File: src/rtl/ahbl_apb_bridge_mslot.sv
// AHB-Lite slave to APB3 master bridge with configurable slot decode, a two-cycle
// ERROR response for PSLVERR/unmapped slots, and an optional PREADY watchdog.
module ahbl_apb_bridge_mslot #(
  parameter int unsigned NUM_SLAVES     = 16,
  parameter int unsigned ADDR_WIDTH     = 32,
  parameter int unsigned SLOT_LSB       = 8,
  parameter int unsigned TIMEOUT_CYCLES = 0
) (
  input  logic                  HCLK,
  input  logic                  HRESETN,
  input  logic                  HSEL,
  input  logic [ADDR_WIDTH-1:0] HADDR,
  input  logic                  HWRITE,
  input  logic [1:0]            HTRANS,
  input  logic [2:0]            HSIZE,
  input  logic [31:0]           HWDATA,
  input  logic                  HREADYIN,
  output logic [31:0]           HRDATA,
  output logic                  HREADYOUT,
  output logic                  HRESP,
  output logic [NUM_SLAVES-1:0] PSEL,
  output logic [ADDR_WIDTH-1:0] PADDR,
  output logic                  PWRITE,
  output logic                  PENABLE,
  output logic [31:0]           PWDATA,
  input  logic [31:0]           PRDATA,
  input  logic                  PREADY,
  input  logic                  PSLVERR
);

  typedef enum logic [2:0] {
    ST_IDLE,
    ST_SETUP,
    ST_ACCESS,
    ST_ERR1,
    ST_ERR2
  } state_e;

  // The watchdog only ever needs to reach TIMEOUT_CYCLES-1: that value marks the last ACCESS cycle.
  localparam int unsigned    WD_W    = (TIMEOUT_CYCLES > 1) ? $clog2(TIMEOUT_CYCLES) : 1;
  localparam logic [WD_W-1:0] WD_LAST = (TIMEOUT_CYCLES > 0) ? WD_W'(TIMEOUT_CYCLES - 1) : '0;

  state_e                  state_q,  state_d;
  logic [ADDR_WIDTH-1:0]   paddr_q,  paddr_d;
  logic                    pwrite_q, pwrite_d;
  logic [3:0]              slot_q,   slot_d;
  logic [31:0]             pwdata_q, pwdata_d;
  logic [31:0]             hrdata_q, hrdata_d;
  logic [WD_W-1:0]         wdog_q,   wdog_d;

  logic                    accept;
  logic [3:0]              addr_slot;
  logic                    slot_mapped;
  logic                    timeout;
  logic                    unused_ok;

  assign accept      = HSEL & HREADYIN & HTRANS[1];
  assign addr_slot   = HADDR[SLOT_LSB +: 4];
  assign slot_mapped = ({1'b0, addr_slot} < 5'(NUM_SLAVES));
  assign timeout     = (TIMEOUT_CYCLES > 0) && (wdog_q == WD_LAST);
  assign unused_ok   = ^{HSIZE, HTRANS[0]};

  // NOTE: every _d gets its _q value first so no path through the case leaves a latch.
  always_comb begin
    state_d  = state_q;
    paddr_d  = paddr_q;
    pwrite_d = pwrite_q;
    slot_d   = slot_q;
    pwdata_d = pwdata_q;
    hrdata_d = hrdata_q;
    wdog_d   = wdog_q;

    unique case (state_q)
      ST_IDLE, ST_ERR2: begin
        state_d = ST_IDLE;
        if (accept) begin
          paddr_d  = HADDR;
          pwrite_d = HWRITE;
          slot_d   = addr_slot;
          state_d  = slot_mapped ? ST_SETUP : ST_ERR1;
        end
      end
      ST_SETUP: begin
        pwdata_d = HWDATA;
        wdog_d   = '0;
        state_d  = ST_ACCESS;
      end
      ST_ACCESS: begin
        // A timeout wins over a PREADY arriving in the same cycle.
        if (timeout) begin
          state_d = ST_ERR1;
        end else if (PREADY) begin
          if (PSLVERR) begin
            state_d = ST_ERR1;
          end else begin
            state_d = ST_IDLE;
            if (!pwrite_q) hrdata_d = PRDATA;
          end
        end else begin
          wdog_d = wdog_q + 1'b1;
        end
      end
      ST_ERR1: state_d = ST_ERR2;
      default: state_d = ST_IDLE;
    endcase
  end

  // NOTE: state registers use non-blocking assignments so every flop samples pre-edge values.
  always_ff @(posedge HCLK or negedge HRESETN) begin
    if (!HRESETN) begin
      state_q  <= ST_IDLE;
      paddr_q  <= '0;
      pwrite_q <= 1'b0;
      slot_q   <= '0;
      pwdata_q <= '0;
      hrdata_q <= '0;
      wdog_q   <= '0;
    end else begin
      state_q  <= state_d;
      paddr_q  <= paddr_d;
      pwrite_q <= pwrite_d;
      slot_q   <= slot_d;
      pwdata_q <= pwdata_d;
      hrdata_q <= hrdata_d;
      wdog_q   <= wdog_d;
    end
  end

  // Outputs decode from state so an asynchronous reset clears them immediately.
  assign PSEL      = (state_q == ST_SETUP || state_q == ST_ACCESS)
                     ? (NUM_SLAVES'(1) << slot_q) : '0;
  assign PENABLE   = (state_q == ST_ACCESS);
  assign PADDR     = paddr_q;
  assign PWRITE    = pwrite_q;
  assign PWDATA    = (state_q == ST_SETUP) ? HWDATA : pwdata_q;
  assign HRDATA    = hrdata_q;
  assign HREADYOUT = (state_q == ST_IDLE) || (state_q == ST_ERR2);
  assign HRESP     = (state_q == ST_ERR1) || (state_q == ST_ERR2);

endmodule
File: config.mk
export PLATFORM = ihp-sg13g2
export DESIGN_NAME = ahbl_apb_bridge_mslot
export DESIGN_NICKNAME = d
export VERILOG_FILES = /design/src/rtl/ahbl_apb_bridge_mslot.sv
export SDC_FILE = /design/constraint.sdc
export NUM_CORES = 1
export LEC_CHECK = 0
export ABC_AREA = 0
export BUFFER_PORTS_ARGS = -buffer_cell sg13g2_buf_1
export CORE_MARGIN = 22
export CORE_UTILIZATION = 40
export CTS_CLUSTER_SIZE = 7
export DETAILED_ROUTE_END_ITERATION = 6
export GPL_TIMING_DRIVEN = 0
export PLACE_DENSITY = 0.71
export SLEW_MARGIN = 5
export SYNTH_ARGS = -nofsm -noshare
export SYNTH_HDL_FRONTEND = slang
export SYNTH_SLANG_ARGS = --single-unit
File: constraint.sdc
create_clock -name HCLK -period 2.5 [get_ports HCLK]
set_input_delay 0.125 -clock HCLK [delete_from_list [all_inputs] [get_ports HCLK]]
set_output_delay 0.125 -clock HCLK [all_outputs]
set_load 0.03 [all_outputs]
# After elaboration in Yosys (flattened, before gate mapping)
# Cells that the tools add are included.
# Widths: inputs -> output; s select.
[word_totals]
input_bits = 108
latch_bits = 0
rom_bits = 0
register_bits = 104
elab_cells = 29
ram_bits = 0
n_memories = 0
[op_classes]
order_cmp = 0
mul = 0
addsub = 0
shifts = 1
n_eq_ne = 5
n_reduce_logical = 7
n_bitwise = 4
div = 0
muxes = 6
[ops]
columns = ["cell", "count"]
rows = [
  ["$mux 32", 1],
  ["$mux 16", 1],
  ["$shl 1x4->16 const A", 1],
  ["$pmux 3 s4", 1],
  ["$eq 3x2->1 const B", 2],
  ["$reduce_and 4->1", 1],
  ["$eq 3x1->1 const B", 1],
  ["$eq 3x3->1 const B", 1],
  ["$logic_not 3->1", 1],
  ["$logic_or 1x1->1", 3],
  ["$mux 3", 1],
  ["$and 1x1->1", 2],
  ["$mux 2", 1],
  ["$ne 2x1->1 const B", 1],
  ["$not 1->1", 2],
  ["$reduce_and 2->1", 1],
  ["$reduce_or 2->1", 1],
  ["$mux 1", 1],
]

# Logic depth before layout (Yosys ltp)
# Gate-level depths: netlist of run 1.
[logic_depth]
ltp_word = 4
ltp_mapped = 5
depth_no_buf = 3

# Worst setup path before layout of run 1
# No wires, ideal clock.
[synth_path]
path_kind = "reg2reg"
from = "reg state_q[1]"
to = "reg paddr_q[9], in the netlist PADDR[9]"
path_stages_with_launch = 6
arrival_time_ns = 1.090
path_slack_ns = 1.287
cell_sequence = "dfrbpq_1 > nor2_1 > and4_1 > buf_2 > buf_4 > mux2_1"
[synth_between]
elab_chain_len = 3
elab_cells_between_ends = 4
classes_between = "eq/ne: 1; reduce/logical: 3"
[synth_rtl]
columns = ["item", "line", "source"]
rows = [
  ["from (decl)", "43", "state_e state_q, state_d;"],
  ["from (signal assigned)", "119", "state_q <= state_d;"],
  ["$eq 3x3->1 / $logic_not 3->1 (equally long branches)", "73", "unique case (state_q)"],
  ["$reduce_or 2->1 *", "73", ""],
  ["$reduce_and 2->1 (no source line) *", "n/a", ""],
  ["to (signal assigned)", "120", "paddr_q <= paddr_d;"],
  ["to (decl)", "44", "logic [ADDR_WIDTH-1:0] paddr_q, paddr_d;"],
]
# Every way passes the cells marked *; elsewhere a longest branch is shown, timed or not.
# A chain may end at the register's enable or synchronous reset.

# Worst setup path in the final report of run 1
[layout_path]
from = "reg state_q[0]"
to = "out PWDATA[27]"
[layout_between]
elab_chain_len = 2
[layout_rtl]
columns = ["item", "line", "source"]
rows = [
  ["$eq 3x1->1", "135", "assign PWDATA = (state_q == ST_SETUP) ? HWDATA : pwdata_q;"],
  ["$mux 32", "135", ""],
  ["to (decl)", "25", "output logic [31:0] PWDATA,"],
]
# No other way between the ends.

==> Implementation_results.wiki, run 1 <==
{| class="wikitable"
! Metric !! Value
|-
| Global route total overflow || 0
|-
| Worst-path cell with the longest stage delay || sg13g2_dfrbpq_1
|-
| Clk Tree Root Cell || sg13g2_buf_4
|-
| Endpoint kind of the worst setup timing path || output port
|-
| Buffers on Ports || 219
|-
| Worst EP arrival || around 1.7 ns
|-
| Max-slew headroom at the worst pin || 0.826
|-
| Status || complete, but fails checks
|-
| Skew-Pair Late Insertion Delay || 0.33 ns
|-
| Routed wirelength normalized by instance count || 31.8 µm
|-
| Register bit total from synthesis || 100
|-
| Violated checks || max-fanout violations
|-
| Total routed wirelength || 19.8 mm
|-
| Fraction of power consumed by the clock network || 0.134
|-
| Number of core rows || 35
|-
| Maximum clock path buffer count || 2
|-
| Number of setup buffers added after CTS || 0
|-
| Most frequent standard cell in the layout excluding fill and tap cells || sg13g2_buf_1
|-
| Dominant delay contributor by cell family on the critical path || buffers and inverters
|-
| Number of hold violations in the final report || 0
|-
| Setup Viol. Count Final || 0
|-
| Routed wire length on Metal3 || about 8 mm
|-
| Number of DRC violations after detailed routing || 0
|-
| Cell Area, Synth || just over 0.007 mm²
|-
| Required @ worst endpoint || 2.38 ns
|-
| Synthesized instance count || 249
|-
| Worst path setup slack after routing || 0.670 ns
|-
| Total number of clock tree sinks || 100
|-
| Final max-slew violation count || 0
|-
| Switching power || 2.03 mW
|-
| Drt first-iter violations || 131
|-
| Peak clock frequency supported by timing || 0.546 GHz
|-
| Number of warnings reported in the yosys synthesis log || 1
|-
| Initial antenna violation count || 0
|-
| Max-fanout violation count || 1
|-
| Worst stage delay on the critical path || 0.24 ns
|-
| Final worst hold slack || 0.136 ns
|-
| Area of the placeable core || 0.0177 mm²
|-
| Worst path cell trace || inv_1 > nor3_2 > buf_2 > buf_1 > mux2_1 > buf_1
|-
| Post-synthesis to final-layout area growth || 53.5%
|-
| Leakage Power || between 500 and 600 nW
|-
| Initial DRT Pass Iterations || 4
|-
| Total power after layout || 6.63 mW
|-
| Fraction of layout instances using a drive strength above 1 || 0.0514
|-
| Distinct cell type count after synthesis || 22
|-
| Starting density of the core || 0.407
|-
| Slew at the pin with the worst max-slew slack || 0.435 ns
|-
| Clock tree from TritonCTS || built
|-
| Post-Syn Nets || 357
|-
| Vias || around 3300
|-
| Global-route usage over all layers || 0.0836
|-
| Count of cells resized by post-cts repair || 0
|-
| Power per cell area || about 600 mW/mm²
|-
| Maximum number of pins on one net before global-route repair || 17
|-
| Flop pwr share || 0.520
|-
| Proportion of synthesized chip area in sequential cells || 0.679
|-
| Maximum fanout encountered on the critical timing path || 8
|-
| Via count of the first global-routing pass || 3641
|-
| Die X || 178 µm
|-
| Ant diodes || 0
|-
| Area used by multi-input combinational logic || 0.00215 mm²
|-
| Combinational power share || 0.346
|-
| Class of the tightest hold or removal check || input port to flop
|-
| Die Outline Area || 0.0318 mm²
|-
| Detail Route Antenna Nets || 0
|-
| I/O pin count || 224
|-
| Metal2 Routed Length || 11.3 mm
|-
| Wire length of the first global-routing pass || between 20 and 30 mm
|-
| Library cell appearing most often on the critical path || sg13g2_buf_1
|-
| Clock transition at path regs || ~0.04 ns
|-
| Metal4 routed WL || 323 µm
|-
| Min Tclk post-route || 1.83 ns
|-
| Final weighted congestion in routability-driven placement || 0.585
|-
| Pre-CTS worst setup slack || 0.971 ns
|-
| Tapcells inserted || 0
|-
| Internal || approximately 4.6 mW
|-
| Sw Ratio || 0.306
|-
| Average via count per standard cell || 5.28
|-
| # Max-Cap Violations || 0
|-
| Crit start category || flop
|-
| H-Tree Depth || 4
|-
| Count of filler cells inserted in the layout || roughly 830
|-
| Unrepaired setup endpoints after global routing || false
|-
| Total buffers and inverters traversed by the critical path || 4
|-
| Die height || 178 µm
|-
| Post-route clock period utilization || 0.732
|-
| CTS Buf Count || 17
|-
| Commonest cells after routing, fill and taps aside || sg13g2_buf_1 (246), sg13g2_dfrbpq_1 (100), sg13g2_dlygate4sd3_1 (99), sg13g2_mux2_1 (95), sg13g2_buf_8 (19)
|-
| Flip-flop and latch area || 0.00490 mm²
|-
| Utilization after layout || 0.625
|-
| Number of nets in the finished design || 721
|-
| Synthesized area divided by synthesized cell count || between 20 and 30 µm²
|-
| Type of the worst setup path || flop to output port
|-
| Max IR drop VDD || roughly 7.5 mV
|-
| Final worst clock skew || 0.00579 ns
|-
| Placed wire-length estimate after detailed placement || 14.9 mm
|}
==> power groups by stage <==
stage	clock [mW]	combinational, mW	sequential (mW)
after detailed placement	0	2.22	3.47
after floorplan	0	1.00	3.90
final	0.890	2.29	3.45
after CTS	0.916	2.31	3.45
after global routing	0.973	2.45	3.51
after global placement	0	2.15	3.48
==> area by class of cell <==
type / count / share of cell area
plain buffers: 10 / 0.0136
repair buffers: 345 / 0.307
flip-flops and latches: 100 / 0.442
multi-input cells: 137 / 0.194
inverters: 2 / 0.000983
clock buffers: 17 / 0.0354
clock inverters: 12 / 0.00590
==> synth_stat cells <==
cell	n	share of area
sg13g2_nor3_1	4	0.0050
sg13g2_a22oi_1	1	0.0015
sg13g2_xor2_1	1	0.0020
sg13g2_nand2b_1	4	0.0050
sg13g2_a21o_1	1	0.0018
sg13g2_nor3_2	1	0.0023
sg13g2_inv_1	2	0.0015
sg13g2_nor2b_1	1	0.0013
sg13g2_nand3b_1	4	0.0070
sg13g2_buf_4	3	0.0060
sg13g2_mux2_1	95	0.24
sg13g2_and4_1	1	0.0020
sg13g2_nand2_1	1	0.0010
sg13g2_nor4_2	1	0.0030
sg13g2_buf_8	3	0.0098
sg13g2_nor2_1	16	0.016
sg13g2_mux2_2	2	0.0055
sg13g2_dfrbpq_1	100	0.68
sg13g2_nand2b_2	1	0.0020
sg13g2_nand3_1	2	0.0025
sg13g2_nand4_1	1	0.0015
sg13g2_buf_2	4	0.0050
==> sequential cells by signal, summed over array words and instances (netlist names) <==
| name | flops |
|---|---|
| HRDATA | 32 |
| PADDR | 32 |
| PWRITE | 1 |
| pwdata_q | 32 |
| state_q | 3 |
==> worst register-to-register path, delay by kind of cell (launching register included) <==
kind          cells  stage delay [ns]
flops             1             0.22
buf+inv           2             0.39
mux               1             0.22
simple gates      2             0.54
==> final timing paths <==
kind,startpoint,to,slack (ns),depth (start not counted)
max reg2reg,state_q[2],HRDATA[12],1.01,5
min in group asynchronous,HRESETN,pwdata_q[4],0.20,2
max,state_q[0],PWDATA[27],0.67,6
min,PSLVERR,state_q[1],0.14,3
min reg2reg,HRDATA[7],HRDATA[7],0.31,1
max in group asynchronous,HRESETN,PADDR[14],1.46,5
==> stage by stage <==
step | cells | setup TNS [ns] | cell area [µm²]
after floorplan | 249 | 0 | 7210
after global routing | 623 | 0 | 11100
after CTS | 619 | 0 | 11000
after detailed placement | 495 | 0 | 9000
final | 623 | 0 | 11100
after global placement | 468 | -11.71 | 8800
==> cells by family after synthesis <==
| family | share of synthesized area |
|---|---|
| AOI/OAI and AO/OA | 0.00326 |
| muxes | 0.244 |
| and+or+nand+nor | 0.0488 |
| buffers and inverters | 0.0224 |
| DFF | 0.679 |
| xor gates and xnor gates | 0.00201 |
==> what timing repair did <==
| action | 4_1_cts | 5_1_grt |
|---|---|---|
| endpoints found under the hold margin | 94 | 4 |
| endpoints found under the setup margin | 0 | 0 |
| hold buffers | 95 | 4 |
==> metal layers <==
layer,global-route usage,share of wire,vias up
Metal5,0,0,-
Metal4,0.00231,0.016,0
Metal3,0.124,0.42,46
Metal2,0.220,0.57,1539
Metal1,-,-,1705
No activity file was read; power rests on OpenSTA's default activity.
==> inputs of run 2 (changes only) <==
==> constraint.sdc (replaced) <==
create_clock -name HCLK -period 1.9 [get_ports HCLK]
set_input_delay 0.095 -clock HCLK [delete_from_list [all_inputs] [get_ports HCLK]]
set_output_delay 0.095 -clock HCLK [all_outputs]
set_load 0.03 [all_outputs]
==> run 2 against run 1 <==
  * The run still ends with max-fanout violations unresolved
  * Critical path depth increased by 1
  * Die area unchanged
  * Count of clock-buffer cells in the layout unchanged
  * Clock power up 31%
  * Non-clock buffer count up 3
  * Critical endpoint is now PWDATA[16]
  * Sequential cell count stayed put
  * Register-to-register slack got worse by 0.60 ns
==> Implementation_results.wiki, run 2 (same netlist as run 1, synthesis figures left out) <==
{| class="wikitable"
! Metric !! Value
|-
| Die Outline Area || between 0.03 and 0.04 mm²
|-
| Worst stage delay on the critical path || 0.24 ns
|-
| Total routed wirelength || 19.9 mm
|-
| Drt first-iter violations || 142
|-
| Buffers on Ports || 219
|-
| Worst-path cell with the longest stage delay || sg13g2_dfrbpq_1
|-
| Pre-CTS worst setup slack || 0.401 ns
|-
| Post-synthesis to final-layout area growth || 54.0%
|-
| Maximum clock path buffer count || 2
|-
| Dominant delay contributor by cell family on the critical path || buffers and inverters
|-
| Number of core rows || 35
|-
| Detail Route Antenna Nets || 0
|-
| Most frequent standard cell in the layout excluding fill and tap cells || sg13g2_buf_1
|-
| Unrepaired setup endpoints after global routing || false
|-
| Final max-slew violation count || 0
|-
| Vias || 3287
|-
| Total number of clock tree sinks || 100
|-
| Skew-Pair Late Insertion Delay || 0.33 ns
|-
| Max-slew headroom at the worst pin || 0.827
|-
| Power per cell area || about 790 mW/mm²
|-
| Clock transition at path regs || 0.04 ns
|-
| Number of DRC violations after detailed routing || 0
|-
| Total buffers and inverters traversed by the critical path || 5
|-
| Ant diodes || 0
|-
| Global-route usage over all layers || 0.0844
|-
| Max-fanout violation count || 1
|-
| Slew at the pin with the worst max-slew slack || about 0.43 ns
|-
| Post-route cell area || approximately 0.011 mm²
|-
| Required @ worst endpoint || 1.80 ns
|-
| Die X || 178 µm
|-
| Fraction of layout instances using a drive strength above 1 || 0.0543
|-
| Wire length of the first global-routing pass || 28.6 mm
|-
| Initial antenna violation count || 0
|-
| Final weighted congestion in routability-driven placement || between 0.5 and 0.6
|-
| Final worst clock skew || 0.00560 ns
|-
| Maximum number of pins on one net before global-route repair || 17
|-
| Violated checks || max-fanout violations
|-
| CTS Buf Count || 17
|-
| Initial DRT Pass Iterations || 4
|-
| Placed instance area || 0.00900 mm²
|-
| Via count of the first global-routing pass || 3674
|-
| I/O pin count || 224
|-
| Routed wirelength normalized by instance count || 31.8 µm
|-
| Class of the tightest hold or removal check || input port to flop
|-
| Area of the placeable core || 0.0177 mm²
|-
| Average via count per standard cell || 5.25
|-
| Die height || about 180 µm
|-
| Worst path setup slack after routing || 0.206 ns
|-
| Clk Tree Root Cell || sg13g2_buf_4
|-
| Library cell appearing most often on the critical path || sg13g2_buf_1
|-
| Clock tree from TritonCTS || built
|-
| Worst EP arrival || 1.60 ns
|-
| Status || complete, but fails checks
|-
| Starting density of the core || 0.407
|-
| Crit start category || flop
|-
| Post-route clock period utilization || 0.891
|-
| Placed wire-length estimate after detailed placement || 14.9 mm
|-
| Commonest cells after routing, fill and taps aside || sg13g2_buf_1 (247), sg13g2_dfrbpq_1 (100), sg13g2_dlygate4sd3_1 (99), sg13g2_mux2_1 (95), sg13g2_buf_8 (20)
|-
| H-Tree Depth || 4
|-
| Tapcells inserted || 0
|-
| Endpoint kind of the worst setup timing path || output port
|-
| # Max-Cap Violations || 0
|-
| Number of hold violations in the final report || 0
|-
| Peak clock frequency supported by timing || 0.590 GHz
|-
| Type of the worst setup path || flop to output port
|-
| Worst path cell trace || inv_1 > nor3_2 > buf_8 > buf_2 > buf_1 > mux2_1 > buf_1
|-
| Setup Viol. Count Final || 0
|-
| Max IR drop VDD || 9.85 mV
|-
| Leakage Power || 511 nW
|-
| Global route total overflow || 0
|-
| Maximum fanout encountered on the critical timing path || 8
|-
| Min Tclk post-route || 1.69 ns
|-
| Number of nets in the finished design || between 700 and 800
|}
==> run 2: layer usage <==
| layer | global-route usage | vias up | wire (µm) | part of all wire |
|---|---|---|---|---|
| Metal1 | - | 1709 | - | - |
| Metal2 | 0.222 | 1533 | 11300 | 0.57 |
| Metal3 | 0.125 | 45 | 8230 | 0.41 |
| Metal4 | 0.00275 | 0 | 315 | 0.016 |
| Metal5 | 0 | - | 0 | 0 |
==> run 2: cell type report <==
class,instances,area (µm²)
fill,828,6600
timing repair buffer,348,3440
buffer,10,151
multi-input combinational,137,2150
clock buffer,17,392
clock inverter,12,65.3
sequential,100,4900
inverter,2,10.9
==> run 2: what timing repair did <==
| action | in CTS | in global routing |
|---|---|---|
| hold buffers | 99 | 0 |
| setup endpoints to repair | 0 | 22 |
| resized for setup | 0 | 1 |
| hold endpoints to repair | 98 | 0 |
| setup buffers | 0 | 3 |
==> run 2: power by group <==
| part | switching [mW] | internal [mW] |
|---|---|---|
| combinational | 1.87 | 1.17 |
| clock | 0.520 | 0.654 |
| sequential | 0.297 | 4.25 |
| total | 2.69 | 6.07 |
==> run 2: tightest hold or removal path, delay by kind of cell <==
| kind | cells | cell delay [ns] |
|---|---|---|
| simple gates | 1 | 0.10 |
| compound gates | 1 | 0.11 |
| buf+inv | 1 | 0.07 |
==> run 2: worst paths after layout <==
check / cells after the start / to / from / slack (ns)
setup / recovery: 7 / PWDATA[16] / state_q[0] / 0.21
hold / removal: 3 / state_q[1] / PSLVERR / 0.11
setup reg to reg: 5 / HRDATA[12] / state_q[2] / 0.41
hold reg to reg: 1 / HRDATA[7] / HRDATA[7] / 0.31
max in group asynchronous: 5 / PADDR[14] / HRESETN / 0.88
min in group asynchronous: 2 / pwdata_q[4] / HRESETN / 0.17
==> run 2: per-stage QoR <==
stage                     power (mW)  hold slack, ns  utilization  cells  TNS (ns)
after floorplan                 6.46           0.192            -    249         0
after global placement          7.41           0.283        0.497    468    -68.71
after detailed placement        7.48           0.284        0.508    495         0
after CTS                       8.80          0.0862        0.625    623         0
after global routing            9.14          0.0864        0.627    626         0
final                           8.76           0.105        0.627    626         0
==> inputs of run 3 (changes only) <==
--- a/config.mk
+++ b/config.mk
@@ -6,7 +6,8 @@
 export NUM_CORES = 1
 export LEC_CHECK = 0
 export ABC_AREA = 0
-export BUFFER_PORTS_ARGS = -buffer_cell sg13g2_buf_1
+export BUFFER_PORTS_ARGS = -buffer_cell sg13g2_buf_2
+export CORE_ASPECT_RATIO = 1.2
 export CORE_MARGIN = 22
 export CORE_UTILIZATION = 40
 export CTS_CLUSTER_SIZE = 7
==> run 3 against run 2 <==
  * The flow still finishes with violations (max-fanout violations)
  * Via count is 0.82% lower
  * Setup slack better by 0.065 ns
  * Die area rose by 0.15%
  * Cell count decreased by 1.6%
  * Critical path depth did not move
  * Clock power grew 62%
  * Sequential cell count unchanged
  * Clock skew down 0.0032 ns
  * Maximum frequency up 4.0%
  * Final area increased by 5.3%
  * Sequential share of layout area down 2.2 points
==> Implementation_results.wiki, run 3 (same netlist as run 1, synthesis figures left out) <==
{| class="wikitable"
! Metric !! Value
|-
| Total number of clock tree sinks || 100
|-
| Aggregate negative setup slack || 0 ns
|-
| Number of hold violations in the final report || 0
|-
| Endpoint of the lowest-slack register-to-register path || HRDATA[10]
|-
| Post-route cell area || 0.0117 mm²
|-
| Initial antenna violation count || 0
|-
| Startpoint of the worst-slack reg-to-reg timing path || state_q[2]
|-
| Die X || 167 µm
|-
| Worst-path cell with the longest stage delay || sg13g2_mux2_1
|-
| Reg-to-reg setup timing slack || 0.37 ns
|-
| Peak clock frequency supported by timing || 0.614 GHz
|-
| Final weighted congestion in routability-driven placement || a little over 0.6
|-
| Non-filler instance count after layout || approximately 620
|-
| Unrepaired setup endpoints after global routing || false
|-
| Detail Route Antenna Nets || 0
|-
| Worst path setup slack after routing || 0.272 ns
|-
| Post-synthesis to final-layout area growth || 62.2%
|-
| Worst reg-to-reg path cell count || 5
|-
| Dominant delay contributor by cell family on the critical path || buffers and inverters
|-
| Pre-CTS worst setup slack || 0.354 ns
|-
| Power per cell area || around 830 mW/mm²
|-
| Die Outline Area || around 0.032 mm²
|-
| H-Tree Depth || 4
|-
| Type of the worst setup path || flop to output port
|-
| Initial DRT Pass Iterations || 4
|-
| Class of the tightest hold or removal check || input port to flop
|-
| CTS Buf Count || 17
|-
| Setup Viol. Count Final || 0
|-
| Crit start category || flop
|-
| Worst stage delay on the critical path || 0.24 ns
|-
| Min Tclk post-route || between 1.5 and 2 ns
|-
| Fraction of layout instances using a drive strength above 1 || 0.409
|-
| Leakage Power || 498 nW
|-
| Placed instance area || 0.00940 mm²
|-
| Clk Tree Root Cell || sg13g2_buf_8
|-
| Violated checks || max-fanout violations
|-
| Maximum clock path buffer count || 2
|-
| Status || complete, but fails checks
|-
| Placed wire-length estimate after detailed placement || between 10 and 15 mm
|-
| Final worst clock skew || 0.00244 ns
|-
| Most frequent standard cell in the layout excluding fill and tap cells || sg13g2_buf_2
|-
| Library cell appearing most often on the critical path || sg13g2_buf_2
|-
| Tapcells inserted || 0
|-
| Number of DRC violations after detailed routing || 0
|-
| Count of filler cells inserted in the layout || between 700 and 800
|-
| Post-route clock period utilization || 0.857
|-
| Placed cells || ~500
|-
| Number of core rows || 38
|-
| Average via count per standard cell || about 5.3
|-
| Worst path cell trace || inv_1 > nor3_2 > buf_8 > buf_2 > buf_1 > mux2_1 > buf_2
|-
| Final worst hold slack || around 0.014 ns
|-
| Drt first-iter violations || 124
|-
| Final max-slew violation count || 0
|-
| Wire length of the first global-routing pass || 29.0 mm
|-
| Max-fanout violation count || 1
|-
| Clock tree from TritonCTS || built
|-
| Number of nets in the finished design || 714
|-
| Ant diodes || 0
|-
| Count of cells resized by post-cts repair || 0
|-
| HP Start || HWDATA[3]
|-
| Clock transition at path regs || 0.03 ns
|-
| Worst EP arrival || 1.53 ns
|-
| Vias || 3260
|-
| Maximum fanout encountered on the critical timing path || 8
|-
| Max IR drop VDD || 7.90 mV
|-
| Maximum number of pins on one net before global-route repair || 17
|-
| Destination of the worst hold path || pwdata_q[3]
|-
| Via count of the first global-routing pass || 3568
|-
| Skew-Pair Late Insertion Delay || 0.29 ns
|-
| Hold depth || 2
|-
| Global-route usage over all layers || 0.0845
|-
| Buffers on Ports || ~220
|-
| Starting density of the core || 0.410
|-
| Die height || between 150 and 200 µm
|-
| Total buffers and inverters traversed by the critical path || 5
|-
| Routed wirelength normalized by instance count || around 33 µm
|-
| Area of the placeable core || approximately 0.018 mm²
|-
| Endpoint kind of the worst setup timing path || output port
|-
| Global route total overflow || 0
|-
| I/O pin count || approximately 220
|-
| Required @ worst endpoint || 1.80 ns
|-
| Slew at the pin with the worst max-slew slack || about 0.49 ns
|-
| # Max-Cap Violations || 0
|-
| Total routed wirelength || 20.1 mm
|-
| Max-slew headroom at the worst pin || 0.804
|-
| Commonest cells after routing, fill and taps aside || sg13g2_buf_2 (223), sg13g2_dfrbpq_1 (100), sg13g2_mux2_1 (95), sg13g2_dlygate4sd3_1 (89), sg13g2_buf_1 (29)
|}
run 3: metrics by stage:
step | power (mW) | util
after floorplan | 6.46 | -
after global placement | 7.67 | 0.523
after detailed placement | 7.74 | 0.535
after CTS | 9.79 | 0.660
after global routing | 10.2 | 0.666
final | 9.77 | 0.666
run 3: area by class of cell:
cell class                      count  area, µm²  share of cell area
Buffer                             10        151              0.0129
Inverter                            2       10.9            0.000930
Timing Repair Buffer              338       3670               0.314
Multi-Input combinational cell    137       2150               0.184
Clock inverter                     12       65.3             0.00558
Clock buffer                       17        749              0.0640
Sequential cell                   100       4900               0.419
run 3: layer usage:
layer | global-route usage | wire length, µm | vias up
Metal4 | 0 | 151 | 0
Metal2 | 0.217 | 11200 | 1535
Metal3 | 0.132 | 8710 | 34
Metal1 | - | - | 1691
Metal5 | 0 | 0 | -
run 3: how the worst max path moves through the flow:
stage | from | end | slack (ns) | depth (start not counted)
2_1_floorplan | state_q[1] | PADDR[9] | 0.69 | 5
3_3_place_gp | HRESETN | HRDATA[26] | 0.35 | 1
3_5_place_dp | state_q[2] | HRDATA[27] | 0.35 | 5
4_1_cts | state_q[0] | PWDATA[30] | 0.09 | 6
5_1_grt | state_q[0] | PWDATA[26] | 0.15 | 7
6_report | state_q[0] | PWDATA[26] | 0.27 | 7
run 3: repair_timing:
action | CTS | global route
hold buffers | 85 | 4
setup buffers | 0 | 2
endpoints found under the setup margin | 0 | 9
endpoints found under the hold margin | 84 | 4
run 3: where the power goes:
group	internal (mW)	switching (mW)
clock	1.28	0.626
sequential	4.25	0.302
combinational	1.41	1.89
